[src/rtl/fir_filter_pkg.sv]
// Shared constants, sample/coefficient/accumulator types and the
// default coefficient set for the streaming FIR filter.
package fir_filter_pkg;

    localparam int TAPS   = 16;
    localparam int DATA_W = 16;
    localparam int COEF_W = 16;
    localparam int ACC_W  = DATA_W + COEF_W + $clog2(TAPS);

    typedef logic signed [DATA_W-1:0] sample_t;
    typedef logic signed [COEF_W-1:0] coef_t;
    typedef logic signed [ACC_W-1:0]  acc_t;

    typedef coef_t coef_array_t [TAPS];

    // 16-tap moving average: each tap weighs 1/16 in Q1.15
    localparam coef_array_t DEFAULT_COEFFS = '{default: coef_t'(16'sh0800)};

endpackage

[src/rtl/fir_round_sat.sv]
// Combinational Q-format rescale of the accumulator: round half up,
// arithmetic shift, then clamp to the signed sample range.
module fir_round_sat #(
    parameter int ACC_W  = 36,
    parameter int DATA_W = 16,
    parameter int FRAC   = 15
) (
    input  logic signed [ACC_W-1:0]  acc,
    output logic signed [DATA_W-1:0] y
);

    localparam logic signed [ACC_W-1:0] HALF =
        {{(ACC_W-FRAC){1'b0}}, 1'b1, {(FRAC-1){1'b0}}};
    localparam logic signed [ACC_W-1:0] MAXV =
        {{(ACC_W-DATA_W+1){1'b0}}, {(DATA_W-1){1'b1}}};
    localparam logic signed [ACC_W-1:0] MINV =
        {{(ACC_W-DATA_W+1){1'b1}}, {(DATA_W-1){1'b0}}};

    logic signed [ACC_W-1:0] sum;
    logic signed [ACC_W-1:0] shifted;

    // round, rescale and clamp so the output never wraps
    always_comb begin
        sum     = acc + HALF;
        shifted = sum >>> FRAC;
        if (shifted > MAXV) begin
            y = {1'b0, {(DATA_W-1){1'b1}}};
        end else if (shifted < MINV) begin
            y = {1'b1, {(DATA_W-1){1'b0}}};
        end else begin
            y = shifted[DATA_W-1:0];
        end
    end

endmodule

[src/rtl/fir_filter.sv]
// Streaming direct-form FIR: delay line, single-cycle MAC sum and
// a registered, rounded and saturated output. Latency is 2 edges.
module fir_filter
    import fir_filter_pkg::*;
#(
    parameter int TAPS   = fir_filter_pkg::TAPS,
    parameter int DATA_W = fir_filter_pkg::DATA_W,
    parameter int COEF_W = fir_filter_pkg::COEF_W,
    parameter logic signed [COEF_W-1:0] COEFFS [TAPS] = DEFAULT_COEFFS
) (
    input  logic                     clk,
    input  logic                     reset,
    input  logic signed [DATA_W-1:0] inData,
    output logic signed [DATA_W-1:0] outData
);

    localparam int PW   = DATA_W + COEF_W;
    localparam int AW   = PW + $clog2(TAPS);

    logic signed [DATA_W-1:0] x [TAPS];
    logic signed [PW-1:0]     prod [TAPS];
    logic signed [AW-1:0]     acc;
    logic signed [DATA_W-1:0] y;

    // delay line: newest sample in x[0], older ones shift up
    always_ff @(posedge clk or negedge reset) begin
        if (!reset) begin
            for (int k = 0; k < TAPS; k++) begin
                x[k] <= '0;
            end
        end else begin
            x[0] <= inData;
            for (int k = 1; k < TAPS; k++) begin
                x[k] <= x[k-1];
            end
        end
    end

    // full-precision products summed with no intermediate truncation
    always_comb begin
        acc = '0;
        for (int k = 0; k < TAPS; k++) begin
            prod[k] = PW'(x[k]) * PW'(COEFFS[k]);
            acc     = acc + AW'(prod[k]);
        end
    end

    fir_round_sat #(
        .ACC_W  (AW),
        .DATA_W (DATA_W),
        .FRAC   (COEF_W - 1)
    ) u_round_sat (
        .acc (acc),
        .y   (y)
    );

    // registered output, cleared immediately on reset
    always_ff @(posedge clk or negedge reset) begin
        if (!reset) begin
            outData <= '0;
        end else begin
            outData <= y;
        end
    end

endmodule

[config.mk]
export PLATFORM = asap7
export DESIGN_NAME = fir_filter
export DESIGN_NICKNAME = d
export VERILOG_FILES = /design/src/rtl/fir_filter_pkg.sv /design/src/rtl/fir_round_sat.sv /design/src/rtl/fir_filter.sv
export SDC_FILE = /design/constraint.sdc
export NUM_CORES = 1
export LEC_CHECK = 0
export ABC_AREA = 1
export BUFFER_PORTS_ARGS = -buffer_cell BUFx3_ASAP7_75t_R
export CAP_MARGIN = 25
export CORE_MARGIN = 1.2
export CORE_UTILIZATION = 50
export CORNER = TC
export CTS_BUF_LIST = BUFx8_ASAP7_75t_R
export DETAILED_ROUTE_END_ITERATION = 12
export GPL_TIMING_DRIVEN = 0
export PLACE_DENSITY = 0.67
export SLEW_MARGIN = 30
export SYNTH_ARGS = -nofsm -noshare
export SYNTH_HDL_FRONTEND = slang
export SYNTH_SLANG_ARGS = --single-unit
[constraint.sdc]
# times in ps, capacitances in fF
create_clock -name clk -period 845 [get_ports clk]
set_clock_uncertainty 5 [all_clocks]
set_input_delay 42.25 -clock clk [delete_from_list [all_inputs] [get_ports clk]]
set_output_delay 42.25 -clock clk [all_outputs]
set_load 1 [all_outputs]
[asap7_excerpts/config.mk]
# Some lines of asap7/config.mk
# The design's config.mk overrides what is set with ?=.
export DONT_USE_CELLS          = *x1p*_ASAP7* *xp*_ASAP7*
export DONT_USE_CELLS          += SDF* ICG*
export MIN_ROUTING_LAYER       ?= M2
export MIN_CLK_ROUTING_LAYER   ?= M4
export MAX_ROUTING_LAYER       ?= M7
[asap7_excerpts/tech.lef]
# Some lines of asap7/lef/asap7_tech_1x_201209.lef
LAYER M1
  TYPE ROUTING ;
  DIRECTION VERTICAL ;
  PITCH 0.036 ;
  WIDTH 0.018 ;
END M1
LAYER M2
  TYPE ROUTING ;
  DIRECTION HORIZONTAL ;
  WIDTH 0.018 ;
  PITCH 0.045 0.036 ;
END M2
LAYER M3
  TYPE ROUTING ;
  DIRECTION VERTICAL ;
  PITCH 0.036 ;
  WIDTH 0.018 ;
END M3
LAYER M4
  TYPE ROUTING ;
  DIRECTION HORIZONTAL ;
  PITCH 0.048 ;
  WIDTH 0.024 ;
END M4
LAYER M5
  TYPE ROUTING ;
  DIRECTION VERTICAL ;
  PITCH 0.048 ;
  WIDTH 0.024 ;
END M5
LAYER M6
  TYPE ROUTING ;
  DIRECTION HORIZONTAL ;
  PITCH 0.064 ;
  WIDTH 0.032 ;
END M6
LAYER M7
  TYPE ROUTING ;
  DIRECTION VERTICAL ;
  PITCH 0.064 ;
  WIDTH 0.032 ;
  TYPE ROUTING ;
  DIRECTION VERTICAL ;
END M7
# Some lines of asap7/lef/asap7sc7p5t_28_R_1x_220121a.lef
SITE asap7sc7p5t
  CLASS CORE ;
  SIZE 0.054 BY 0.270 ;
END asap7sc7p5t
[asap7_excerpts/setRC.tcl]
# Some lines of asap7/setRC.tcl
# Resistance in kohm and capacitance in fF, per um of wire. Final timing uses extracted values instead.
set_layer_rc -layer M2 -resistance 4.62311E-02 -capacitance 1.84542E-01
set_layer_rc -layer M3 -resistance 3.63251E-02 -capacitance 1.53955E-01
set_layer_rc -layer M4 -resistance 2.03083E-02 -capacitance 1.89434E-01
set_layer_rc -layer M5 -resistance 1.93005E-02 -capacitance 1.71593E-01
set_layer_rc -layer M6 -resistance 1.18619E-02 -capacitance 1.76146E-01
set_layer_rc -layer M7 -resistance 1.25311E-02 -capacitance 1.47030E-01
set_wire_rc -signal -resistance 3.23151E-02 -capacitance 1.73323E-01
set_wire_rc -clock -resistance 5.13971E-02 -capacitance 1.44549E-01
[asap7_excerpts/cells.lib]
/* Parts of the Liberty data used for synthesis and timing (excerpt, values as in the source).
   Cells: for some kinds of gate, the type with the most instances after synthesis. It also covers
   part of the worst setup path after layout. Some of that path's arcs have their delay table, with
   only the index points near the path's slews and loads. Where several tables fit an arc's edges,
   the slowest sets its delay; tables that set no delay on this path are left out. Further tables
   are examples, with their first few index points only. All files have the units and conditions of
   the first. Everything else is left out. */
/* asap7/lib/NLDM/asap7sc7p5t_INVBUF_RVT_TT_nldm_220122.lib.gz */
library (asap7sc7p5t_INVBUF_RVT_TT_nldm_211120) {
  delay_model : table_lookup;
  capacitive_load_unit (1,ff);
  leakage_power_unit : "1pW";
  time_unit : "1ps";
  voltage_unit : "1V";
  nom_temperature : 25;
  nom_voltage : 0.7;
  operating_conditions (PVT_0P7V_25C) {
    process : 1;
    temperature : 25;
    voltage : 0.7;
  }
  lu_table_template (delay_template_7x7_x1) {
    variable_1 : input_net_transition;
    variable_2 : total_output_net_capacitance;
  }
  cell (INVx1_ASAP7_75t_R) {
    area : 0.04374;
    leakage_power () {
      value : 51.1588;
    }
    pin (Y) {
      direction : output;
      function : "!A";
      timing () {
        related_pin : "A";
        timing_sense : negative_unate;
        timing_type : combinational;
        cell_rise (delay_template_7x7_x1) {
          index_1 ("10, 20, 40");
          index_2 ("1.44, 2.88, 5.76, 11.52");
          values ( \
            "11.6159, 17.3129, 28.738, 51.4415", \
            "15.2686, 21.1646, 32.4575, 55.0418", \
            "20.6986, 28.2361, 39.9619, 62.513" \
          );
        }
      }
    }
    pin (A) {
      direction : input;
      capacitance : 0.619928;
    }
  }
}
/* asap7/lib/NLDM/asap7sc7p5t_OA_RVT_TT_nldm_211120.lib.gz */
library (asap7sc7p5t_OA_RVT_TT_nldm_211120) {
  lu_table_template (delay_template_7x7_x1) {
    variable_1 : input_net_transition;
    variable_2 : total_output_net_capacitance;
  }
  cell (OAI21x1_ASAP7_75t_R) {
    area : 0.11664;
    pin (Y) {
      direction : output;
      function : "(!A1 * !A2) + (!B)";
      timing () {
        related_pin : "B";
        timing_sense : negative_unate;
        timing_type : combinational;
        when : "(!A1 * A2)";
        cell_rise (delay_template_7x7_x1) {
          index_1 ("20, 40");
          index_2 ("0.72, 1.44");
          values ( \
            "10.0604, 12.2765", \
            "13.3827, 16.5399" \
          );
        }
      }
    }
    pin (A1) {
      direction : input;
      capacitance : 1.1124;
    }
    pin (A2) {
      direction : input;
      capacitance : 0.952497;
    }
    pin (B) {
      direction : input;
      capacitance : 1.25069;
    }
  }
}
/* asap7/lib/NLDM/asap7sc7p5t_SEQ_RVT_TT_nldm_220123.lib */
library (asap7sc7p5t_SEQ_RVT_TT_nldm_220123) {
  power_lut_template (passive_power_template_7x1) {
    variable_1 : input_transition_time;
  }
  cell (DFFASRHQNx1_ASAP7_75t_R) {
    area : 0.37908;
    leakage_power () {
      value : 288.555;
    }
    pin (QN) {
      direction : output;
      function : "IQN";
    }
    pin (CLK) {
      direction : input;
      capacitance : 0.462899;
      internal_power () {
        when : "(!D * !RESETN * !SETN * !QN)";
        rise_power (passive_power_template_7x1) {
          index_1 ("5, 10");
          values ( \
            "0.267014, 0.264108" \
          );
        }
      }
    }
    pin (D) {
      direction : input;
      capacitance : 0.561679;
    }
    pin (RESETN) {
      direction : input;
      capacitance : 0.73979;
    }
    pin (SETN) {
      direction : input;
      capacitance : 1.07945;
    }
    ff (IQN,IQNN) {
      clear : "!SETN";
      clocked_on : "CLK";
      next_state : "!D";
      preset : "!RESETN";
    }
  }
}
/* asap7/lib/NLDM/asap7sc7p5t_SIMPLE_RVT_TT_nldm_211120.lib.gz */
library (asap7sc7p5t_SIMPLE_RVT_TT_nldm_211120) {
  lu_table_template (delay_template_7x7_x1) {
    variable_1 : input_net_transition;
    variable_2 : total_output_net_capacitance;
  }
  power_lut_template (power_template_7x7_x1) {
    variable_1 : input_transition_time;
    variable_2 : total_output_net_capacitance;
  }
  cell (AND2x2_ASAP7_75t_R) {
    area : 0.08748;
    leakage_power () {
      value : 149.786;
    }
    pin (Y) {
      direction : output;
      function : "(A * B)";
    }
    pin (A) {
      direction : input;
      capacitance : 0.483326;
    }
    pin (B) {
      direction : input;
      capacitance : 0.526322;
    }
  }
  cell (AND3x1_ASAP7_75t_R) {
    area : 0.08748;
    pin (Y) {
      direction : output;
      function : "(A * B * C)";
      timing () {
        related_pin : "B";
        timing_sense : positive_unate;
        timing_type : combinational;
        cell_rise (delay_template_7x7_x1) {
          index_1 ("10, 20, 40");
          index_2 ("0.72, 1.44, 2.88, 5.76");
          values ( \
            "24.1001, 27.8392, 34.2918, 46.1185", \
            "26.3619, 30.0796, 36.5231, 48.3377", \
            "30.2558, 34.1009, 40.6426, 52.5282" \
          );
        }
      }
    }
    pin (A) {
      direction : input;
      capacitance : 0.589755;
    }
    pin (B) {
      direction : input;
      capacitance : 0.553015;
    }
    pin (C) {
      direction : input;
      capacitance : 0.55229;
    }
  }
  cell (FAx1_ASAP7_75t_R) {
    area : 0.20412;
    leakage_power () {
      value : 212.189;
    }
    pin (CON) {
      direction : output;
      function : "(!A * !B) + (!A * !CI) + (!B * !CI)";
      internal_power () {
        related_pin : "CI";
        when : "(!A * B)";
        rise_power (power_template_7x7_x1) {
          index_1 ("5, 10");
          index_2 ("0.72, 1.44");
          values ( \
            "0.210659, 0.211477", \
            "0.209169, 0.209889" \
          );
        }
      }
    }
    pin (SN) {
      direction : output;
      function : "(A * B * !CI) + (A * !B * CI) + (!A * B * CI) + (!A * !B * !CI)";
    }
    pin (A) {
      direction : input;
      capacitance : 1.82696;
    }
    pin (B) {
      direction : input;
      capacitance : 1.99671;
    }
    pin (CI) {
      direction : input;
      capacitance : 1.49446;
    }
  }
  cell (NAND2x1_ASAP7_75t_R) {
    area : 0.08748;
    pin (Y) {
      direction : output;
      function : "(!A) + (!B)";
      timing () {
        related_pin : "B";
        timing_sense : negative_unate;
        timing_type : combinational;
        cell_rise (delay_template_7x7_x1) {
          index_1 ("5, 10, 20");
          index_2 ("0.72, 1.44, 2.88");
          values ( \
            "8.419, 11.4826, 17.3441", \
            "10.162, 13.1686, 19.0423", \
            "13.3084, 16.7799, 22.6515" \
          );
        }
      }
    }
    pin (A) {
      direction : input;
      capacitance : 0.990183;
    }
    pin (B) {
      direction : input;
      capacitance : 0.990331;
    }
  }
  cell (XOR2x2_ASAP7_75t_R) {
    area : 0.16038;
    leakage_power () {
      value : 239.295;
    }
    pin (Y) {
      direction : output;
      function : "(A * !B) + (!A * B)";
    }
    pin (A) {
      direction : input;
      capacitance : 0.920837;
    }
    pin (B) {
      direction : input;
      capacitance : 0.972031;
    }
  }
}
## Use of the excerpt's cells after synthesis

Cells by type:

| cell type | number | area of all instances (um^2) |
|---|---|---|
| INVx1 | 504 | 22.045 |
| DFFASRHQNx1 | 272 | 103.110 |
| FAx1 | 221 | 45.111 |
| AND2x2 | 35 | 3.062 |
| XOR2x2 | 31 | 4.972 |
| AND3x1 | 10 | 0.875 |
| NAND2x1 | 10 | 0.875 |
| OAI21x1 | 4 | 0.467 |
| other types (15) | 119 | 13.632 |
| all cells | 1,206 | 194.147 |

## Slew, load and delay along the final worst setup path

Loads are pin plus wire capacitance. Wire resistance can move a delay away from a plain table lookup.

| launch | value |
|---|---|
| path type | flip-flop to flip-flop |
| launch clock arrival | 84.0 ps |

Arc by arc:

| cell type | arc | transitions | input wire delay (ps) | input transition (ps) | fanout | load capacitance (fF) | cell delay (ps) | output arrival (ps) |
|---|---|---|---|---|---|---|---|---|
| DFFASRHQNx1 | CLK to QN | rise to fall | 0.0 | 14.7 | 1 | 0.76 | 55.9 | 139.9 |
| INVx1 | A to Y | fall to rise | 0.1 | 21.1 | 2 | 2.96 | 21.7 | 161.7 |
| FAx1 | A to SN | rise to fall | 0.3 | 30.8 | 2 | 4.45 | 113.0 | 275.0 |
| FAx1 | B to CON | fall to rise | 0.5 | 132.9 | 1 | 0.70 | 49.2 | 324.8 |
| FAx1 | CON to SN | rise to fall | 0.0 | 59.5 | 1 | 0.69 | 20.7 | 345.5 |
| BUFx3 | A to Y | fall to fall | 0.1 | 37.2 | 4 | 3.95 | 31.0 | 376.6 |
| OR3x1 | B to Y | fall to fall | 0.2 | 14.7 | 3 | 3.03 | 39.6 | 416.4 |
| OAI21x1 | B to Y | fall to rise | 0.2 | 28.3 | 1 | 0.60 | 11.0 | 427.6 |
| OA21x2 | A1 to Y | rise to rise | 0.0 | 36.7 | 1 | 1.59 | 30.8 | 458.5 |
| FAx1 | CI to SN | rise to fall | 0.1 | 13.3 | 1 | 1.77 | 58.7 | 517.2 |
| FAx1 | CI to CON | fall to rise | 0.2 | 56.7 | 1 | 2.05 | 45.4 | 562.8 |
| FAx1 | CON to SN | rise to fall | 0.0 | 61.9 | 1 | 0.69 | 21.1 | 583.9 |
| INVx1 | A to Y | fall to rise | 0.0 | 33.7 | 1 | 2.07 | 22.0 | 605.9 |
| FAx1 | B to SN | rise to fall | 0.2 | 26.8 | 2 | 2.15 | 70.1 | 676.2 |
| XOR2x2 | B to Y | fall to rise | 0.2 | 67.6 | 5 | 3.58 | 54.7 | 731.0 |
| AND3x1 | B to Y | rise to rise | 0.3 | 23.1 | 2 | 1.63 | 31.5 | 762.7 |
| AND2x2 | B to Y | rise to rise | 0.1 | 20.7 | 1 | 1.19 | 23.6 | 786.5 |
| NAND2x1 | A to Y | rise to fall | 0.1 | 10.7 | 1 | 1.07 | 10.0 | 796.6 |
| NAND2x1 | B to Y | fall to rise | 0.1 | 15.2 | 1 | 1.65 | 15.9 | 812.5 |
| XOR2x1 | A to Y | rise to rise | 0.1 | 24.1 | 1 | 1.35 | 25.6 | 838.3 |

| end of the path | value |
|---|---|
| data arrival time | 838.6 ps |
| data required time | 905.4 ps |
| setup slack | 66.8 ps |

==> results_dict.tcl <==
set metrics [dict create \
    synthAdderAreaFrac_pct 23.4 \
    cts_resized 0 \
    grt_pass1_vias 9909 \
    floorplan.die_area_um2 489 \
    initialDrtViolationCount 342 \
    synth_comb_area_leader "adder cells" \
    areaGrowthSynthToFinish_pct 17.3 \
    grt_usage_pct 7.02 \
    overflow 0 \
    initial_core_util_pct 50.8 \
    synthTopCellsByCount "INVx1 (504), DFFASRHQNx1 (272), FAx1 (221)" \
    synth_compound_area_share_pct 2.70 \
    finalHoldViolations 0 \
    hold_path_class "in2async" \
    num_io_pins 34 \
    cap_violations 0 \
    yosysTopAreaCell "DFFASRHQNx1" \
    remaining_drc_errors 0 \
    status "finished, final reports clean" \
    register_area_um2 103 \
    via_per_inst 5.38 \
    r2r_end "outData[15]$_DFF_PN0_" \
    synth_xor_area_share_pct 5.09 \
    stdcell_count 1781 \
    max_freq_mhz 1290 \
    synth_cells 1206 \
    insertion_delay_ps 85 \
    synth_area_leaders "DFFASRHQNx1 (53%), FAx1 (23%), INVx1 (11%)" \
    clkTransAtPathRegs_ps 16 \
    clock-sinks 272 \
    min_period_ps 778 \
    synth_most_common_cell "INVx1" \
    finalMaxSlewViolations 0 \
    worst_slack_ps 66.8 \
    placed_cells 1657 \
    yosysTopAreaCellShare_pct 53.1 \
    worst-r2r-setup-slack_ps 67 \
    worstPathArrival_ps 839 \
    fin_util_pct 59.6 \
    dp_worst_setup_slack_ps 8.43 \
    critPathKind "reg2reg" \
    synth-simple-area-share_pct 4.23 \
    startpoint_type "register" \
    numCtsBuffers 31 \
    ys.flop_type "DFFASRHQNx1" \
    drive_above_1_share_pct 15.3 \
    h-tree-depth 1 \
    root_buffer "BUFx8" \
    tns_ps 0 \
    grt_max_degree 85 \
    core-area_um2 382 \
    ys_seq_area_share_pct 53.1 \
    fp.dieW_um 22.1 \
    n_fill_cell 1899 \
    ant_nets 0 \
    rr_startpoint "x[111]$_DFF_PN0_" \
    final.period_utilization_pct 92.1 \
    finalSetupViolCount 0 \
    row_count 72 \
    antenna_cells 0 \
    gp_congestion 0.552 \
    wl_per_cell_um 1.44 \
    vias 9589 \
    cp_max_fo 5 \
    cp-end-kind "register" \
    routed_wl_um 2560 \
    dp_hpwl_um 2030 \
    clock_path_buffers 3 \
    rsz0062_at_grt "false" \
    fp.dieH_um 22.1 \
    relSlewSlack_pct 16.6 \
    worst_slew_pin_slew_ps 267 \
    reg2reg_depth 17 \
    required_ps 905 \
    grt_pass1_wl_um 4630 \
    multiInputGateArea_um2 68.8 \
    portBuffers 33 \
    cts_tree "done" \
    syn_area_per_cell_um2 0.161 \
    ys_seq_elements 272 \
    first_pass_iters 4 \
    ys_async_sr_fraction_pct 100 \
    ys_types 23 \
    syn_area_um2 194 \
    nNetsFinal 1855 \
    ys.warnings.count 1 \
]
## state kept, by name, summed over array words and instances (netlist names)
name and cells:
outData 16, x 256
## stage by stage
step | cell area (um2) | hold slack, ps
after global placement | 213 | 41.3
after global routing | 228 | 13.7
after floorplan | 206 | 16.1
final | 228 | 16.0
after detailed placement | 215 | 41.3
after CTS | 227 | 0.0435
## cell families (layout without fill, tap and decap cells)
family,after synthesis,after routing
buffers and inverters,506,666
DFF,272,272
adders and majority gates,224,224
and+or+nand+nor,90,90
xor gates and xnor gates,61,61
AOI/OAI and AO/OA,52,52
other,1,272
## worst max-delay path by stage
stage,cells after the start,slack (ps),to,from
floorplan,16,91,outData[15]$_DFF_PN0_,x[127]$_DFF_PN0_
global placement,16,21,outData[15]$_DFF_PN0_,x[111]$_DFF_PN0_
detailed placement,16,8,outData[15]$_DFF_PN0_,x[111]$_DFF_PN0_
CTS,16,11,outData[15]$_DFF_PN0_,x[111]$_DFF_PN0_
global route,17,9,outData[15]$_DFF_PN0_,x[79]$_DFF_PN0_
finish,17,67,outData[15]$_DFF_PN0_,x[111]$_DFF_PN0_
## layout by cell type, fill, tap and decap left out
cell type and instances:
AND2x2 35, AND3x1 10, AO21x1 28, AOI211x1 1
AOI21x1 14, BUFx12 1, BUFx2 68, BUFx24 4
BUFx3 33, BUFx8 41, DFFASRHQNx1 272, FAx1 221
INVx1 516, INVx2 2, INVx3 1, MAJx2 3
NAND2x1 10, NAND2x2 2, NAND3x1 2, NOR2x1 24
NOR3x1 1, OA21x2 5, OAI21x1 4, OR2x2 2
OR3x1 4, TIEHIx1 272, XNOR2x2 23, XOR2x1 7
XOR2x2 31
## critical path, stage by stage (launching register included)
cell         delay (ps)
DFFASRHQNx1          56
INVx1                22
FAx1                113
FAx1                 70
BUFx3                31
OR3x1                40
OAI21x1              11
OA21x2               31
FAx1                 59
FAx1                 66
INVx1                22
FAx1                 70
XOR2x2               55
AND3x1               31
AND2x2               24
NAND2x1              10
NAND2x1              16
XOR2x1               26
## metal layers
metal	share of wire (%)	GRT usage (%)	vias up	routed length, um
M4	8.7	1.37	69	222
M5	2.7	1.54	0	70
M7	0	0	-	0
M2	36	17.4	5787	923
M1	-	-	3301	-
M6	0	0	0	0
M3	52	14.3	432	1340
## layout make-up
class,instances,share of cell area [%]
Tap cell,144,1.84
Inverter,506,9.73
Clock buffer,41,3.15
Tie cell,272,5.22
Clock inverter,13,0.262
Sequential cell,272,45.3
Multi-Input combinational cell,427,30.2
Timing Repair Buffer,106,4.31
## what timing repair did
action / 4_1_cts / 5_1_grt
endpoints found under the setup margin: 0 / 3
hold buffers: 66 / 2
endpoints found under the hold margin: 82 / 2
setup buffers: 0 / 1
Power is not shown: default switching activity piles up to over one toggle a cycle in this logic, so the estimate is an artifact.
